==> config.mk <==
export PLATFORM = asap7
export DESIGN_NAME = program_counter
export DESIGN_NICKNAME = d
export VERILOG_FILES = /design/src/rtl/program_counter.sv
export SDC_FILE = /design/constraint.sdc
export NUM_CORES = 1
export LEC_CHECK = 0
export ABC_AREA = 1
export BUFFER_PORTS_ARGS = -buffer_cell BUFx2_ASAP7_75t_R
export CAP_MARGIN = 10
export CORE_UTILIZATION = 40
export CORNER = TC
export DETAILED_ROUTE_END_ITERATION = 7
export PLACE_DENSITY = 0.68
export SYNTH_ARGS = -nofsm -noshare
export SYNTH_HDL_FRONTEND = slang
export SYNTH_SLANG_ARGS = --single-unit
==> constraint.sdc <==
# times in ps, capacitances in fF
create_clock -name clk -period 130 [get_ports clk]
set_input_delay 19.5 -clock clk [delete_from_list [all_inputs] [get_ports clk]]
set_output_delay 19.5 -clock clk [all_outputs]
set_load 1 [all_outputs]
==> src/rtl/program_counter.sv <==
// Architectural PC register: loads PCin when PCwrite is 1, otherwise holds.
// Asynchronous active-low reset forces RESET_VECTOR.
module program_counter #(
  parameter int unsigned      WIDTH        = 16,
  parameter logic [WIDTH-1:0] RESET_VECTOR = 16'h0000
) (
  input  logic             clk,
  input  logic             rst,
  input  logic             PCwrite,
  input  logic [WIDTH-1:0] PCin,
  output logic [WIDTH-1:0] PCout
);

  logic [WIDTH-1:0] pc_q;
  logic [WIDTH-1:0] pc_d;

  // An unknown PCwrite falls through to the else branch, so the PC holds.
  always_comb begin
    pc_d = pc_q;
    if (PCwrite) begin
      pc_d = PCin;
    end
  end

  always_ff @(posedge clk or negedge rst) begin
    if (!rst) begin
      pc_q <= RESET_VECTOR;
    end else begin
      pc_q <= pc_d;
    end
  end

  assign PCout = pc_q;

endmodule

* Word level (Yosys, flattened, before mapping)
Cells that the tools add are included.
** Word-level totals
- Input port bits :: 19
- Word-level logic and storage cells :: 1
- Bits in registers :: 16

* Longest topological paths before layout
Gate-level depths: netlist (run 1).
- Depth in word-level cells :: 0
- Gate-level depth with buffers :: 4
- Depth with buffers taken out :: 2

* Worst setup path before layout (run 1)
No wires, ideal clock.
- Kind :: input port to flip-flop
- Start :: in PCwrite
- End :: reg pc_q[0] (netlist: PCout[0])
- Stages :: 4
- Setup time :: 26.9 ps
- Arrival :: 76.3 ps
- Path slack :: 26.7 ps
- Required time :: 103.1 ps
- Path through :: BUFx6f > BUFx12f > NAND2x1 > OAI21x1
** RTL lines
- from (decl) :: line 9 : input logic PCwrite,
- to (signal assigned) :: line 29 : pc_q <= pc_d;
- to (decl) :: line 14 : logic [WIDTH-1:0] pc_q;

* Final worst setup path (run 1)
- Start :: reg pc_q[3] (netlist: PCout[3])
- End :: out PCout[3]
** RTL lines
- to (decl) :: line 11 : output logic [WIDTH-1:0] PCout
No word-level cell between the ends.

==> results.yml, run 1 <==
floorplan:
  io_pins: 35
  die_w_um: 7.23
  dieHeight_um: 7.23
  initial_core_util: 0.412
  row_count: 19
  core_region_area_um2: 26.6
  die_area_um2: 52.3
power_and_ir_drop:
  p_sw_frac: 0.303
  vdd_drop_max_v: 0.00916
  power.switching_w: 0.0000960
  p_int_w: 0.000221
  cellLeakagePower_nw: 13.4
  p_per_area_mw_per_mm2: 16800
  p_comb_frac: 0.364
  pwr-share-clk: 0.207
  seqPwrFrac: 0.429
  total_power_w: 0.000317
placed_design:
  hpwl_um: 159
  place_area_um2: 14.8
  place.gp.congestion: 0.459
  io_buffers: 34
  dp_cells: 155
timing:
  rsz0062_at_grt: "yes"
  drv_slew: 0
  fmax_mhz: 6190
  setup_ws_ps: -31.4
  setup_viol: 17
  post-route-period-util: 1.24
  skew_ps: 0
  period_minus_slack_ps: 161
  relSlewSlack: 0.785
  worst_slew_pin_slew_ps: 68.9
  hold_viol: 0
global_routing:
  grt-ovfl-total: 0
  grt_max_degree: 17
  grt_pass1_wl_um: 376
  grt_pass1_vias: 905
  track_usage: 0.0581
hold_path:
  hold_class: "primary input to flop"
  hp-start: "PCwrite"
status:
  status: "finished, violations left"
  violations: "negative setup slack"
clock_tree:
  h-tree-depth: 1
  insertion_delay_ps: 42
  path_clk_slew_ps: 27
  clock_path_buffers: 2
  clock-sinks: 16
  numCtsBuffers: 3
  cts_tree: "done"
  cts-root-buf: "BUFx2"
setup_path:
  crit_required_ps: 111
  critPathMaxFanout: 2
  worstReg2RegStart: "PCout[3]"
  cp-end-kind: "output pin"
  critPathLaunch: "PCout[3]"
  cp-start-kind: "flop"
  critPathKind: "flop to output pin"
  critPathArrivalTime_ps: 142
finish:
  fillers: 148
  area_growth_syn_to_layout_pct: 72.3
  largest_register_ffs: 16
  layout.cells.non_filler: 199
  fin_area_um2: 18.9
  nets: 182
  drive_above_1_share: 0.509
  num_antenna_cells: 0
detailed_routing:
  wirelength_um: 227
  wire_per_inst_um: 1.14
  vias: 888
  drtIter0Drc: 14
  remaining_drc_errors: 0
  drtPass1Iterations: 2
  viasPerCell: 4.46
  ant_nets: 0
synth:
  seq_area_frac_synth: 0.554
  syn_avg_cell_area_um2: 0.159
  ys_ff_latch: 16
  yosysUniqueCellTypes: 8
  netlist_area_um2: 11.0
  synth_cells: 69
  yosys_warnings: 1
flow_run:
  cap_violations: 0
worst max-delay path, stage by stage, from the launching register on:
cell         delay (ps)
DFFASRHQNx1          68
INVx1                14
BUFx3                18
cell usage in the layout (no fill, tap or decap), drive strengths merged:
cell,instances
BUF,81
DFFASRHQN,16
TIEHI,16
INV,16
OAI21,16
NAND2,16
kinds of logic (layout without fill, tap and decap cells):
logic type	count (synthesis)	in the layout	share of synthesized area
buf+inv	20	97	0.138
compound gates	16	16	0.170
other cells	1	16	0.00399
flops	16	16	0.554
simple gates	16	16	0.133
layer usage:
layer  global-route usage  wire (µm)  vias up
M3                  0.130        123       50
M4                 0.0179         21       23
M5                 0.0332         17        0
M2                  0.102         65      445
M7                      0          0        -
M6                      0          0        0
M1                      -          -      370
final cells by class:
type	count	area (µm²)	area share
inverter	16	0.700	0.0371
sequential	16	6.07	0.321
multi-input combinational	32	3.32	0.176
tap	38	1.11	0.0587
clock buffer	3	0.219	0.0116
tie	16	0.700	0.0371
timing repair buffer	78	6.75	0.358
synth_stat cells, drive strengths merged:
library cell | number | area share
BUF | 4 | 0.075
DFFASRHQN | 16 | 0.55
INV | 16 | 0.064
NAND2 | 16 | 0.13
OAI21 | 16 | 0.17
TIEHI | 1 | 0.0040
worst paths after layout:
kind	endpoint	slack, ps	depth (start not counted)
worst max-delay path	PCout[3]	-31	2
worst min-delay path	PCout[15]	7	3
worst max register to register	PCout[3]	-4	3
worst min register to register	PCout[2]	69	2
max in group asynchronous	PCout[7]	99	3
min in group asynchronous	PCout[10]	9	3
power by group through the flow:
stage,Clock [W],Combinational (W),Sequential [W]
3_3_place_gp,0,0.0000644,0.000142
4_1_cts,0.0000679,0.000103,0.000136
2_1_floorplan,0,0.0000389,0.000141
5_1_grt,0.0000726,0.000121,0.000137
3_5_place_dp,0,0.0000651,0.000142
6_report,0.0000657,0.000116,0.000136
timing repair:
item	CTS	global route
endpoints found under the hold margin	32	0
setup buffers	16	6
setup endpoints to repair	16	16
hold buffers	19	0
gates resized for setup	16	6
metrics by stage:
| step | util | hold WS, ps | setup slack (ps) | setup TNS, ps |
|---|---|---|---|---|
| 6_report | 0.709 | 7.23 | -31.4 | -447 |
| 5_1_grt | 0.709 | 6.33 | -36.5 | -564 |
| 4_1_cts | 0.677 | 7.10 | -30.8 | -451 |
| 3_5_place_dp | 0.555 | 30.6 | 4.28 | 0 |
| 3_3_place_gp | 0.555 | 29.8 | 5.77 | 0 |
| 2_1_floorplan | - | -1.66 | 26.7 | 0 |
Power figures use the tool's default switching activity.
==> run 2, diff against run 1 <==
Settings changed: PLACE_DENSITY 0.68 to 0.69.
==> results.yml, run 2 (synthesis gave the netlist of run 1 again) <==
floorplan:
  initial_core_util: 0.412
  die_area_um2: 52.3
  row_count: 19
  io_pins: 35
  die_w_um: 7.23
  core_region_area_um2: 26.6
  dieHeight_um: 7.23
status:
  violations: "negative setup slack"
  status: "finished, violations left"
placed_design:
  place.gp.congestion: 0.494
  io_buffers: 34
  dp_cells: 155
  hpwl_um: 155
detailed_routing:
  vias: 873
  drtIter0Drc: 12
  drtPass1Iterations: 2
  wirelength_um: 209
  remaining_drc_errors: 0
  viasPerCell: 4.48
  wire_per_inst_um: 1.07
  ant_nets: 0
finish:
  layout_common_cells: "BUFx2 (39), BUFx3 (33)"
  final_common_cell: "BUFx2"
  regArea_um2: 6.07
  largest_register_ffs: 16
  multiInputGateArea_um2: 3.32
  fillers: 152
  layout.cells.non_filler: 195
  nets: 178
  drive_above_1_share: 0.497
  area_growth_syn_to_layout_pct: 67.6
  num_antenna_cells: 0
timing:
  period_minus_slack_ps: 161
  relSlewSlack: 0.785
  hold_viol: 0
  post-route-period-util: 1.24
  setup_viol: 17
  fmax_mhz: 6220
  skew_ps: 0
  tns_ps: -427
  rsz0062_at_grt: "yes"
  drv_slew: 0
  worst_slew_pin_slew_ps: 68.6
  setup_ws_ps: -30.9
clock_tree:
  h-tree-depth: 1
  path_clk_slew_ps: 25
  insertion_delay_ps: 42
  cts-root-buf: "BUFx2"
  clock_path_buffers: 2
  clock-sinks: 16
  cts_tree: "done"
  numCtsBuffers: 3
flow_run:
  cap_violations: 0
setup_path:
  cp-end-kind: "output pin"
  crit_required_ps: 111
  critPathMaxFanout: 2
  critPathArrivalTime_ps: 141
  critPathKind: "flop to output pin"
  cp-start-kind: "flop"
power_and_ir_drop:
  p_per_area_mw_per_mm2: 16800
  total_power_w: 0.000308
  vdd_drop_max_v: 0.00888
  cellLeakagePower_nw: 12.7
global_routing:
  grt_pass1_wl_um: 371
  grt_max_degree: 17
  grt-ovfl-total: 0
  grt_pass1_vias: 896
  track_usage: 0.0554
hold_path:
  hold_class: "primary input to flop"
## run 2: cell types whose count changed in the layout (fill, tap and decap cells not counted)
cell | previous run | this run
BUFx2 | 40 | 39
BUFx6f | 8 | 5
## run 2: final timing paths
check	start	end	slack, ps	cells past startpoint
worst max-delay path	PCout[1]	PCout[1]	-31	2
worst min-delay path	PCin[8]	PCout[8]	9	4
worst max register to register	PCout[2]	PCout[2]	-0.7	3
worst min register to register	PCout[6]	PCout[6]	69	2
max in group asynchronous	rst	PCout[15]	99	3
min in group asynchronous	rst	PCout[4]	9	3
## run 2: worst max-delay path: stages (launching register included)
cell	delay [ps]
DFFASRHQNx1	67
INVx1	14
BUFx3	18
## run 2: report_power, final
| part | total (W) | switching [W] | internal, W |
|---|---|---|---|
| registers | 0.000136 | 0.00000737 | 0.000128 |
| clock network | 0.0000645 | 0.0000405 | 0.0000240 |
| logic | 0.000108 | 0.0000448 | 0.0000627 |
| total | 0.000308 | 0.0000928 | 0.000215 |
## run 2: area by class of cell
class                      count  share of cell area
tie                           16              0.0381
inverter                      16              0.0381
timing repair buffer          74               0.340
tap                           38              0.0604
clock buffer                   3              0.0119
multi-input combinational     32               0.181
sequential                    16               0.330
## run 2: through the flow
stage | setup slack, ps | hold slack [ps] | utilization | cell area [µm²]
6_report | -30.9 | 8.90 | 0.690 | 18.4
2_1_floorplan | 26.7 | -1.66 | - | 11.6
4_1_cts | -35.7 | 8.12 | 0.673 | 17.9
3_3_place_gp | 11.8 | 29.8 | 0.557 | 14.8
3_5_place_dp | 10.4 | 29.6 | 0.557 | 14.8
5_1_grt | -36.8 | 7.13 | 0.690 | 18.4
## run 2: metal layers
layer | wire length, µm | vias to the layer above | GRT usage
M7 | 0 | - | 0
M6 | 0 | 0 | 0
M5 | 11 | 0 | 0.0233
M4 | 30 | 16 | 0.0341
M3 | 89 | 57 | 0.102
M2 | 77 | 438 | 0.116
M1 | - | 362 | -
## run 2: what timing repair did
item,CTS,global route
resized for setup,16,2
endpoints found under the hold margin,32,0
pin swaps,0,1
setup endpoints to repair,16,16
hold buffers,18,0
setup buffers,15,4
==> run 3, diff against run 2 <==
Settings changed: CORE_UTILIZATION 40 to 48, PLACE_DENSITY 0.69 to 0.8.
==> results.yml, run 3 (synthesis gave the netlist of run 1 again) <==
hold_path:
  hold_class: "primary input to flop"
  hp-start: "PCin[3]"
clock_tree:
  insertion_delay_ps: 44
  cts-root-buf: "BUFx2"
  clock_path_buffers: 2
  path_clk_slew_ps: 27
  cts_tree: "done"
  clock-sinks: 16
  numCtsBuffers: 3
  h-tree-depth: 1
floorplan:
  die_area_um2: 45.9
  dieHeight_um: 6.78
  io_pins: 35
  die_w_um: 6.78
  row_count: 17
  initial_core_util: 0.508
  core_region_area_um2: 21.6
power_and_ir_drop:
  cellLeakagePower_nw: 13.7
  vdd_drop_max_v: 0.00714
  p_per_area_mw_per_mm2: 17200
  total_power_w: 0.000326
placed_design:
  place_area_um2: 14.6
  io_buffers: 34
  hpwl_um: 152
  place.gp.congestion: 0.486
timing:
  setup_ws_ps: -36.9
  skew_ps: 0
  hold_viol: 0
  period_minus_slack_ps: 167
  fmax_mhz: 5990
  drv_slew: 0
  holdWs_ps: 6.76
  relSlewSlack: 0.778
  post-route-period-util: 1.28
  worst_slew_pin_slew_ps: 71.1
  rsz0062_at_grt: "yes"
  setup_viol: 21
finish:
  regArea_um2: 6.07
  num_antenna_cells: 0
  finish.utilization: 0.876
  area_growth_syn_to_layout_pct: 72.4
  nets: 182
  multiInputGateArea_um2: 3.32
  final_common_cell: "BUFx2"
  layout_common_cells: "BUFx2 (39), BUFx3 (32)"
  fin_area_um2: 18.9
  fillers: 83
  largest_register_ffs: 16
  drive_above_1_share: 0.509
setup_path:
  slowest_delay_ps: 68
  crit_required_ps: 111
  cp-start-kind: "flop"
  critPathLaunch: "PCout[13]"
  cp-end-kind: "output pin"
  critPathKind: "flop to output pin"
  path_cells: "INVx1 > BUFx3"
  critPathMaxFanout: 2
  critPathBufInv: 2
  crit_path_top_delay_cell: "DFFASRHQNx1"
  crit_family: "flip-flops"
  critPathArrivalTime_ps: 147
  worstReg2RegStart: "PCout[2]"
global_routing:
  grt-ovfl-total: 0
  track_usage: 0.0708
  grt_pass1_wl_um: 387
  grt_max_degree: 17
  grt_pass1_vias: 896
detailed_routing:
  wire_per_inst_um: 1.55
  viasPerCell: 5.10
  vias: 995
  drtPass1Iterations: 4
  wirelength_um: 303
  remaining_drc_errors: 0
  drtIter0Drc: 5
  ant_nets: 0
status:
  status: "finished, violations left"
  violations: "negative setup slack"
flow_run:
  cap_violations: 0
==> run 3: metal layers <==
metal  routed length [µm]  up-vias  GRT usage  share of wire
M1                      -      370          -              -
M6                      0        0          0              0
M3                    162       74      0.154           0.53
M7                      0        -          0              0
M4                     31       22     0.0279           0.10
M5                     23        0     0.0355          0.076
M2                     87      529      0.129           0.29
==> run 3: final cells by class <==
cell class / instances / area share
Sequential cell: 16 / 0.321
Multi-Input combinational cell: 32 / 0.176
Clock buffer: 3 / 0.0116
Inverter: 16 / 0.0371
Tie cell: 16 / 0.0371
Timing Repair Buffer: 78 / 0.364
Tap cell: 34 / 0.0525
==> run 3: path summary, 6_finish.rpt <==
path / end / slack [ps] / cells past startpoint
setup / recovery: PCout[13] / -37 / 2
hold / removal: PCout[3] / 7 / 4
setup reg to reg: PCout[2] / -4 / 3
hold reg to reg: PCout[8] / 71 / 2
max in group asynchronous: PCout[10] / 97 / 3
min in group asynchronous: PCout[5] / 10 / 3
==> run 3: per-stage QoR <==
step	setup slack [ps]	cells	setup TNS [ps]
floorplan	26.7	84	0
global placement	12.1	150	0
detailed placement	9.65	150	0
CTS	-33.8	185	-441
global route	-42.0	195	-603
finish	-36.9	195	-512
==> run 3: what timing repair did <==
item                       in CTS  in global routing
pin swaps                       0                  0
setup endpoints to repair      16                 16
resized for setup              16                  8
hold buffers                   18                  0
hold endpoints to repair       32                  0
setup buffers                  14                 10
==> run 3: worst reg2reg max path, stage by stage, from the launching register on <==
cell and delay [ps]:
DFFASRHQNx1 66, BUFx3 26, BUFx6f 17, OAI21x1 11
==> run 3: power by group <==
part / internal, W / switching [W]
clock: 0.0000240 / 0.0000430
sequential: 0.000128 / 0.00000846
combinational: 0.0000715 / 0.0000505
total: 0.000224 / 0.000102
